<file path="src/rtl/button_conditioner.sv">
// Button conditioner: 2-flop synchronizer, debounce FSM, edge strobes.
// Define BUTTON_LONG_PRESS_EN to build the long-hold detector.
module button_conditioner #(
  parameter int unsigned DEBOUNCE_CYCLES   = 500000,
  parameter int unsigned LONG_PRESS_CYCLES = 50000000
) (
  input  logic clk,
  input  logic rst,
  input  logic btn_raw,
  output logic btn_level,
  output logic press_pulse,
  output logic release_pulse,
  output logic long_press
);

  localparam int unsigned CW = $clog2(DEBOUNCE_CYCLES) + 1;
  localparam logic [CW-1:0] CNT_ONE  = CW'(1);
  localparam logic [CW-1:0] CNT_LAST = CW'(DEBOUNCE_CYCLES - 1);

  typedef enum logic [1:0] {
    IDLE         = 2'd0,
    PRESS_WAIT   = 2'd1,
    PRESSED      = 2'd2,
    RELEASE_WAIT = 2'd3
  } state_e;

  if (DEBOUNCE_CYCLES < 2) begin : g_chk_db
    $error("DEBOUNCE_CYCLES must be at least 2");
  end
  if (LONG_PRESS_CYCLES < 1) begin : g_chk_lp
    $error("LONG_PRESS_CYCLES must be at least 1");
  end

  logic          meta_q;
  logic          sync_q;
  state_e        state_q;
  state_e        state_d;
  logic [CW-1:0] cnt_q;
  logic [CW-1:0] cnt_d;
  logic          level_q;
  logic          level_d;
  logic          press_q;
  logic          press_d;
  logic          rel_q;
  logic          rel_d;

  always_ff @(posedge clk or negedge rst) begin
    if (!rst) begin
      meta_q <= 1'b0;
      sync_q <= 1'b0;
    end else begin
      meta_q <= btn_raw;
      sync_q <= meta_q;
    end
  end

  always_ff @(posedge clk or negedge rst) begin
    if (!rst) begin
      state_q <= IDLE;
      cnt_q   <= '0;
      level_q <= 1'b0;
      press_q <= 1'b0;
      rel_q   <= 1'b0;
    end else begin
      state_q <= state_d;
      cnt_q   <= cnt_d;
      level_q <= level_d;
      press_q <= press_d;
      rel_q   <= rel_d;
    end
  end

  always_comb begin
    state_d = state_q;
    cnt_d   = cnt_q;
    unique case (state_q)
      IDLE: begin
        if (sync_q) begin
          state_d = PRESS_WAIT;
          cnt_d   = CNT_ONE;
        end else begin
          cnt_d = '0;
        end
      end
      PRESS_WAIT: begin
        if (!sync_q) begin
          state_d = IDLE;
          cnt_d   = '0;
        end else if (cnt_q == CNT_LAST) begin
          state_d = PRESSED;
          cnt_d   = '0;
        end else begin
          cnt_d = cnt_q + CNT_ONE;
        end
      end
      PRESSED: begin
        if (!sync_q) begin
          state_d = RELEASE_WAIT;
          cnt_d   = CNT_ONE;
        end else begin
          cnt_d = '0;
        end
      end
      RELEASE_WAIT: begin
        if (sync_q) begin
          state_d = PRESSED;
          cnt_d   = '0;
        end else if (cnt_q == CNT_LAST) begin
          state_d = IDLE;
          cnt_d   = '0;
        end else begin
          cnt_d = cnt_q + CNT_ONE;
        end
      end
    endcase
  end

  // Outputs are decoded from the transition and registered on the same edge.
  always_comb begin
    level_d = (state_d == PRESSED) || (state_d == RELEASE_WAIT);
    press_d = (state_q == PRESS_WAIT) && (state_d == PRESSED);
    rel_d   = (state_q == RELEASE_WAIT) && (state_d == IDLE);
  end

  assign btn_level     = level_q;
  assign press_pulse   = press_q;
  assign release_pulse = rel_q;

`ifdef BUTTON_LONG_PRESS_EN
  localparam int unsigned HW = $clog2(LONG_PRESS_CYCLES) + 1;
  localparam logic [HW-1:0] HOLD_ONE  = HW'(1);
  localparam logic [HW-1:0] HOLD_MAX  = HW'(LONG_PRESS_CYCLES);
  localparam logic [HW-1:0] HOLD_LAST = HW'(LONG_PRESS_CYCLES - 1);

  logic [HW-1:0] hold_q;
  logic [HW-1:0] hold_d;
  logic          long_q;
  logic          long_d;

  // Only a fresh press clears the hold count; bounce back into PRESSED resumes it.
  always_comb begin
    hold_d = hold_q;
    long_d = 1'b0;
    if (press_d) begin
      hold_d = '0;
    end else if (state_q == PRESSED && hold_q != HOLD_MAX) begin
      hold_d = hold_q + HOLD_ONE;
      long_d = (hold_q == HOLD_LAST);
    end
  end

  always_ff @(posedge clk or negedge rst) begin
    if (!rst) begin
      hold_q <= '0;
      long_q <= 1'b0;
    end else begin
      hold_q <= hold_d;
      long_q <= long_d;
    end
  end

  assign long_press = long_q;
`else
  assign long_press = 1'b0;
`endif

  a_strobe_excl: assert property (
    @(posedge clk) disable iff (!rst) !(press_pulse && release_pulse)
  );

endmodule

</file>
<file path="config.mk">
export PLATFORM = asap7
export DESIGN_NAME = button_conditioner
export DESIGN_NICKNAME = d
export VERILOG_FILES = /design/src/rtl/button_conditioner.sv
export SDC_FILE = /design/constraint.sdc
export NUM_CORES = 1
export LEC_CHECK = 0
export ABC_CLOCK_PERIOD_IN_PS = 400
export BUFFER_PORTS_ARGS = -buffer_cell BUFx2_ASAP7_75t_R
export CAP_MARGIN = 20
export CORE_MARGIN = 2.5
export CORE_UTILIZATION = 40
export CORNER = BC
export CTS_BUF_LIST = BUFx4_ASAP7_75t_R
export CTS_CLUSTER_DIAMETER = 20
export DETAILED_ROUTE_END_ITERATION = 12
export MAX_ROUTING_LAYER = M5
export PLACE_DENSITY_LB_ADDON = 0.15
export SYNTH_ARGS = -nofsm -noshare
export SYNTH_HDL_FRONTEND = slang
export SYNTH_SLANG_ARGS = --single-unit
</file>
<file path="constraint.sdc">
# times in ps, capacitances in fF
create_clock -name clk -period 400 [get_ports clk]
set_input_delay 40 -clock clk [delete_from_list [all_inputs] [get_ports clk]]
set_output_delay 40 -clock clk [all_outputs]
set_load 2 [all_outputs]
</file>
==> results of run 1 <==
path summary, 6_finish.rpt:
kind / cells after the start / end
min reg2reg: 1 / sync_q
max in group asynchronous: 1 / cnt_q[13]
min: 2 / meta_q
max reg2reg: 5 / cnt_q[17]
max: 5 / cnt_q[17]
min in group asynchronous: 1 / cnt_q[1]
layer usage:
metal	vias to the layer above	global-route usage, %	part of all wire (%)
M7	-	-	0
M6	0	-	0
M5	0	0.969	2.4
M4	10	0.949	5.1
M3	38	5.67	54
M2	652	5.51	38
M1	425	-	-
worst max-delay path, delay by kind of cell, from the launching register on:
family           cells  cell delay (ps)
AO/OA/AOI/OAI        1               13
flip-flops           1               58
AND/OR/NAND/NOR      4              151
state kept, by name, indices dropped and copies added, names as in the netlist:
name / cells
cnt_q: 20
meta_q: 1
press_pulse: 1
sync_q: 1
btn_level: 1
state_q: 1
release_pulse: 1
where the power goes:
part,leakage [nW],internal (mW),total [mW],switching (mW)
clock,0.277,0.0196,0.0510,0.0314
combinational,6.05,0.00244,0.00927,0.00683
sequential,2.66,0.0573,0.0588,0.00142
total,8.99,0.0793,0.119,0.0397
layout make-up:
cell class                 count  area, sq um
clock buffer                   3        0.306
clock inverter                 1       0.0729
fill                         215         22.9
inverter                      12        0.525
multi-input combinational     74         7.80
sequential                    26         9.86
tap                           48         1.40
tie                           27         1.18
timing repair buffer           6        0.437
cells in the mapped netlist:
| master | count |
|---|---|
| AND2x4 | 5 |
| AND3x1 | 11 |
| AND3x2 | 5 |
| AND4x1 | 2 |
| BUFx12f | 1 |
| BUFx2 | 1 |
| BUFx6f | 3 |
| DFFASRHQNx1 | 26 |
| INVx1 | 12 |
| NAND2x1 | 11 |
| NOR2x1 | 3 |
| NOR3x1 | 2 |
| OA21x2 | 2 |
| OAI21x1 | 4 |
| OR2x2 | 5 |
| OR3x1 | 8 |
| OR3x2 | 2 |
| OR4x1 | 5 |
| OR5x1 | 3 |
| TIEHIx1 | 1 |
| TIELOx1 | 1 |
| XNOR2x1 | 1 |
| XNOR2x2 | 1 |
| XOR2x2 | 4 |
kinds of logic after synthesis:
kind of cell	synth area share, %
AND/OR/NAND/NOR	32.3
flip-flops	51.8
buffers and inverters	6.81
AO/OA/AOI/OAI	3.52
XOR/XNOR	5.13
other	0.459
through the flow:
stage          instance area [sq um]  cells  utilization (%)
2_1_floorplan                   20.1    144                -
6_report                        21.6    197             48.6
3_3_place_gp                    21.1    192             47.5
5_1_grt                         21.6    197             48.6
4_1_cts                         21.6    197             48.6
3_5_place_dp                    21.1    192             47.5
timing repair:
action,4_1_cts,5_1_grt
resized for setup,0,0
endpoints found under the hold margin,1,0
hold buffers,1,0
==> metrics list, run 1 <==
* Unrepaired setup endpoints after global routing: no
* Total power: approximately 0.12 mW
- Wire length on M4: about 15 um
- The worst setup path is captured at a flop.
- Max Slew Vio Count: 0
- Once detail routing completed, the nets flagged for antenna violations numbered 0.
* Number of instances in the synthesized netlist: 119
- At the pin with the least slew margin, the transition time is around 83 ps.
* CTS HTree Levels: 1
* Maximum vdd drop: about 1.7 mV
- Run status: completed
- Max cap viols: 0
* Pin count of the biggest net entering global routing: 27
- The number of antenna diodes in the final layout is 0.
- The worst path needs roughly 240 ps of the cycle, external delays included.
* Clock tree from TritonCTS: done
- For this run, design rule violations remaining after detail routing come to 0.
- Half-perimeter wire length after placement: 215 um
- The first detailed-routing pass ran for 3 iterations.
* M2 WL: roughly 110 um
- Share of the cycle needed by the critical path after routing: between 50% and 60%
- The via count of the first global-routing pass came to around 1100.
- Data on the critical path is required at its endpoint by approximately 430 ps.
- Wire length of the first global-routing pass: 488 um
- Among the stages of the critical path, the cell type that occurs most often is OR5x1.
- Highest-count cells in the layout ignoring fill and taps: DFFASRHQNx1 (26), TIEHIx1 (26), INVx1 (12)
- Leakage: ~9 nW
- Top post-synthesis cells by area: DFFASRHQNx1 (52%), AND3x1 (5.1%), NAND2x1 (5.1%)
- Via count: roughly 1100
- Clock latency on the worst-skew pair: just over 40 ps
* Maximum single-stage delay on the critical path: between 50 and 60 ps
- Pin placement for this block handled 7 I/O pins.
- After synthesis the netlist holds a flip-flop and latch count of 26.
- After detailed routing, the number of vias per cell comes to 5.71.
- Setup slack closes at ~160 ps.
- Crit path max-delay cell type: DFFASRHQNx1
- CTS saw 26 sinks.
- Post-CTS timing repair inserted 0 buffers for setup.
- STA classifies the critical path startpoint as a flop.
- From synthesis to final layout, the design area changed by 13.3%.
- In this run, the number of DRC markers left after iteration 0 of detailed routing was 50.
- Cell taking the most area after synthesis: DFFASRHQNx1
- Critical path, cell by cell: OR5x1, OR2x2, OR5x1, OAI21x1, AND3x2
- Clock root buffer master: BUFx4
- Routed wire length: around 300 um
* Highest fanout seen on the critical path: 8
- Mean routed wirelength per cell: ~1.5 um
- Final Hold Vio Count: 0
* Placeable Area: roughly 44 sq um
- Clk buf depth: 2
- At the end of the flow, the number of nets in the layout was approximately 150.
* Setup TNS Final: 0 ps
* Die outline width: around 12 um
- Clock-pin slew was measured on the worst setup and hold paths at 22 ps.
- Fraction of final layout cells with drive strength greater than 1: between 20% and 30%
- Dividing total power by cell area gives a power density of 5520 nW/um^2.
* Worst max-slew margin expressed relative to the limit: between 70% and 80%
* Detail Route M3 WL: between 150 and 200 um
- Count of standard-cell rows: 24
- Worst EP arrival: roughly 270 ps
- Once the floorplan was initialized, standard cells occupied 42.8% of the core.
- Routability-driven placement finished with a final weighted congestion of approximately 0.55.
* FF-to-FF Start: cnt_q[0]
- The netlist uses 24 different library cells.
* Number of warning messages in the yosys log: 1
- For this run the aggregate overflow at the end of global routing stands at 0.
* Crit path launch: cnt_q[0]
- Sequential cells were found to cover about 52% of the synthesized design area.
* Avg Inst Size Synth: ~0.16 sq um
* Die area: 142 sq um
* Global-route usage over all layers: 3.53%
- From bottom edge to top edge, the die measures between 10 and 15 um.
- Setup violations remaining at the end of the flow were counted as 0.
- The worst hold path begins at btn_raw.
* Inserted Clock Buffers: 3
* Count of input and output buffers: 5
* Synth Cell Area: 19.0 sq um
* Fmax: about 4.2 GHz
- The critical path is of the flop to flop type.
* Hold slack final: between 6 and 7 ps
* R2r setup slk: about 160 ps
- Pre-CTS WS: 169 ps
* Fraction of synthesized cell area taken by the top area cell type: between 50% and 60%
- Type of the worst min-delay path: input pin to flop
- Setup skew after layout: around 3.2 ps
No activity file was read; power rests on OpenSTA's default activity.
==> inputs of run 2 (changes only) <==
Settings changed: ABC_AREA set to 1, ABC_CLOCK_PERIOD_IN_PS 400 to 240.
Clock period 400 ps to 240 ps, I/O delays scaled along.
==> metrics list, run 2 <==
* Run status: completed
- Min cycle time layout: 213 ps (-22.8 ps)
- The worst setup path is launched from a flop.
- The synthesized area came to 24.3 sq um (+28%).
* Distinct cell type count of the synthesized netlist: 31 (+29%)
- Worst EP arrival: 245 ps (-22 ps)
* Slew of the pin with the lowest slew margin: 85.5 ps (+2.53 ps)
* Mean routed wirelength per cell: 1.40 um (-7.4%)
- The count of buffers from port buffering came to 5 (unchanged).
- The flip-flop count of the largest register, all copies and words added came to 20 (unchanged).
- The critical path is of the flop to flop type.
- The number of CTS-inserted buffers is 3 (unchanged).
- The required time reported for the critical path endpoint is 271 ps (-159 ps).
- Max cap viols: 0 (unchanged)
* Highest fanout seen on the critical path: 8 (unchanged)
- The multi-input logic area came to 12.6 sq um (+62%).
- Most used flip-flop cell after synthesis: DFFASRHQNx1
- The area taken by flip-flops and latches is 9.86 sq um (unchanged).
* Area of all placed cells without fillers: 27.7 sq um (+28%)
* Type of the worst min-delay path: input pin to asynchronous set/reset pin
- By area, the combinational part of the netlist is dominated by simple AND/OR/NAND/NOR gates.
* Xor/xnor cell area share of the yosys netlist: 2.64% (-2.5 points)
* Nets@finish: 206 (+35%)
- Pin count of the biggest net entering global routing: 27 (unchanged)
- Reg clk slew, reported paths: 22 ps (about the same)
- Setup skew after layout: 3.31 ps (+0.0875 ps)
- Fraction of final layout cells with drive strength greater than 1: 22.8% (-0.047 points)
- Wire length of the first global-routing pass: 608 um (+25%)
* Via count of the first global-routing pass: 1304 (+21%)
- Relative to the synthesized area, the layout overhead comes to 13.9%.
* Final Hold Vio Count: 0 (unchanged)
* Worst max-slew margin expressed relative to the limit: 73.3% (-0.79 points)
- The via density per instance was 5.15 (-9.9%).
- M3 Usage GRT: 5.64% (-0.036 points)
- Global routing M2 resource utilization: 6.58% (+1.1 points)
* Family with the most delay on the worst path: simple AND/OR/NAND/NOR gates
- The DRC marker count from the first detailed-route iteration was 18 (-64%).
- The placed standard-cell area is 27.1 sq um (+28%).
- Final antenna-violating net count: 0 (unchanged)
- The simple logic cell fraction of the synthesized area came to 43.7% (+11 points).
* Half-perimeter wire length after placement: 292 um (+36%)
- Sorting the synthesized cells by how often they occur yields NAND2x1 (30), NOR2x1 (29), DFFASRHQNx1 (26).
- The total number of vias came to 1328 (+18%).
* Capturing element type of the critical path: flop
* Pre-CTS WS: 27.9 ps (-141 ps)
- Worst setup slack after layout: 26.6 ps (-137 ps)
- The signal on the critical path passes through NOR3x2, NAND2x2, INVx4, AOI21x1, BUFx6f, AND3x4.
- Share of the cycle needed by the critical path after routing: 88.9% (+30 points)
- The count of buffer and inverter cells on the critical path is 2 (+2).
- Maximum vdd drop: 2.40 mV (+45%)
- Clock latency on the worst-skew pair: 42 ps (about the same)
- Clock tree from TritonCTS: done
* Clk buf depth: 2 (unchanged)
- Number of instances in the synthesized netlist: 168 (+41%)
* Most Crowded Layer GR: M2
* Compound-gate portion of the synthesized area: 5.57% (+2.0 points)
* Sinks on the clock net: 26 (unchanged)
* Fill count: 299 (+39%)
* Clock root buffer master: BUFx4
- By area the synthesized netlist is led by DFFASRHQNx1 (41%), NAND2x1 (11%), NOR2x1 (10%).
- Share of synthesized cell area in full adder, half adder and majority cells: 0% (unchanged)
* Fmax: 4.69 GHz (+11%)
- Number of warning messages in the yosys log: 1 (unchanged)
- The longest individual stage delay on the worst path came to 67 ps (+9 ps).
* Post-detailed-route DRC marker count: 0 (unchanged)
- Global-route usage over all layers: 3.69% (+0.16 points)
* Gr ovfl total: 0 (unchanged)
* Yosys reg bits: 26 (unchanged)
* Die outline width: 12.8 um (+7.6%)
* Avg Inst Size Synth: 0.145 sq um (-9.5%)
- Seq/Total Area, Yosys: 40.5% (-11 points)
- The final weighted congestion in routability-driven placement came to 0.566 (+3.8%).
- The I/O pin count was 7 (unchanged).
- Fraction of synthesized cell area taken by the top area cell type: 40.5% (-11 points)
- Cell Pwr Density: 7350 nW/um^2 (+33%)
* Total iterations of the first detailed-routing run: 2 (-1)
- Crit path max-delay cell type: DFFASRHQNx1
* Die height: 12.8 um (+7.6%)
- Max Slew Vio Count: 0 (unchanged)
- The initial cell density of the core is 41.7% (-1.2 points).
* Share of synthesized flip-flops with an asynchronous set or reset: 100% (unchanged)
- Setup repair after global routing left no endpoint under its margin.
- Most flop-heavy register: cnt_q
- Placeable Area: 58.4 sq um (+31%)
* Final setup viols: 0 (unchanged)
- Among all cell types in the netlist, the one instantiated most often is NAND2x1.
- The antenna diode instance count was 0 (unchanged).
* CTS HTree Levels: 1 (unchanged)
- The fraction of M4 tracks used by global routing came to 0.798% (-0.15 points).
- The overall routed net length is 360 um (+21%).
- Die area: 164 sq um (+16%)
- Most frequent standard cell in the layout excluding fill and tap cells: NAND2x1
- The setup total negative slack was 0 ps (unchanged).
- The standby leakage power came to 11.9 nW (+33%).
- DFFASRHQNx1 takes more of the synthesized area than any other cell.
- Count of standard-cell rows: 28 (+17%)
- Highest-count cells in the layout ignoring fill and taps: NAND2x1 (30), NOR2x1 (29), DFFASRHQNx1 (26), TIEHIx1 (26), INVx1 (22)
[run 2: changes by cell type in the layout (fill, tap and decap cells not counted), moves of 5 or more]
cell     delta
NOR2x1     +26
AND3x4      +9
INVx1      +10
AOI21x1     +6
AND3x1     -10
AND3x2      -5
NAND2x1    +19
OR3x1       -8
[run 2: area by class of cell]
class	count	share of cell area (%)
tie cells	27	4.26
well taps	56	5.89
flip-flops and latches	26	35.6
repair buffers	9	2.63
clock buffers	3	1.10
inverters	27	4.68
clock inverters	1	0.263
multi-input cells	109	45.6
[run 2: worst paths after layout]
| check | startpoint | to | slack, ps | cells past startpoint |
|---|---|---|---|---|
| max | cnt_q[0] | cnt_q[1] | 27 | 6 |
| min | rst | cnt_q[15] | 4 | 2 |
| max reg2reg | cnt_q[0] | cnt_q[1] | 27 | 6 |
| min reg2reg | meta_q | sync_q | 31 | 1 |
| max in group asynchronous | rst | cnt_q[0] | 218 | 2 |
| min in group clk | btn_raw | meta_q | 4 | 3 |
[run 2: repair_timing]
action	4_1_cts	5_1_grt
resized for setup	0	0
hold buffers	3	0
setup endpoints to repair	0	0
setup buffers	0	0
hold endpoints to repair	27	0
[run 2: per-stage QoR]
stage / hold WS [ps] / instances / power (mW) / utilization, %
floorplan: 7.10 / 193 / 0.117 / -
global placement: 25.4 / 251 / 0.120 / 46.5
detailed placement: 25.2 / 251 / 0.120 / 46.5
CTS: 3.13 / 258 / 0.205 / 47.5
global route: 3.42 / 258 / 0.211 / 47.5
finish: 3.59 / 258 / 0.204 / 47.5
[run 2: kinds of logic after synthesis]
| group | count (synthesis) |
|---|---|
| AND/OR/NAND/NOR | 93 |
| buffers and inverters | 31 |
| flip-flops | 26 |
| AO/OA/AOI/OAI | 12 |
| XOR/XNOR | 4 |
| other | 2 |
[run 2: power breakdown]
| group | leakage [nW] | switching (mW) | total (mW) | internal [mW] |
|---|---|---|---|---|
| Combinational | 9.01 | 0.0143 | 0.0192 | 0.00492 |
| Sequential | 2.66 | 0.00327 | 0.0988 | 0.0955 |
| Clock | 0.277 | 0.0532 | 0.0858 | 0.0326 |
[run 2: worst reg2reg max path, stage by stage (launching register included)]
cell and delay, ps:
DFFASRHQNx1 67, NOR3x2 27, NAND2x2 24, INVx4 10
AOI21x1 29, BUFx6f 25, AND3x4 21
[run 2: metal layers]
metal  part of all wire (%)  wire (um)
M2                       43        156
M3                       51        183
M7                        0          0
M6                        0          0
M5                      1.1          4
M4                      4.4         16
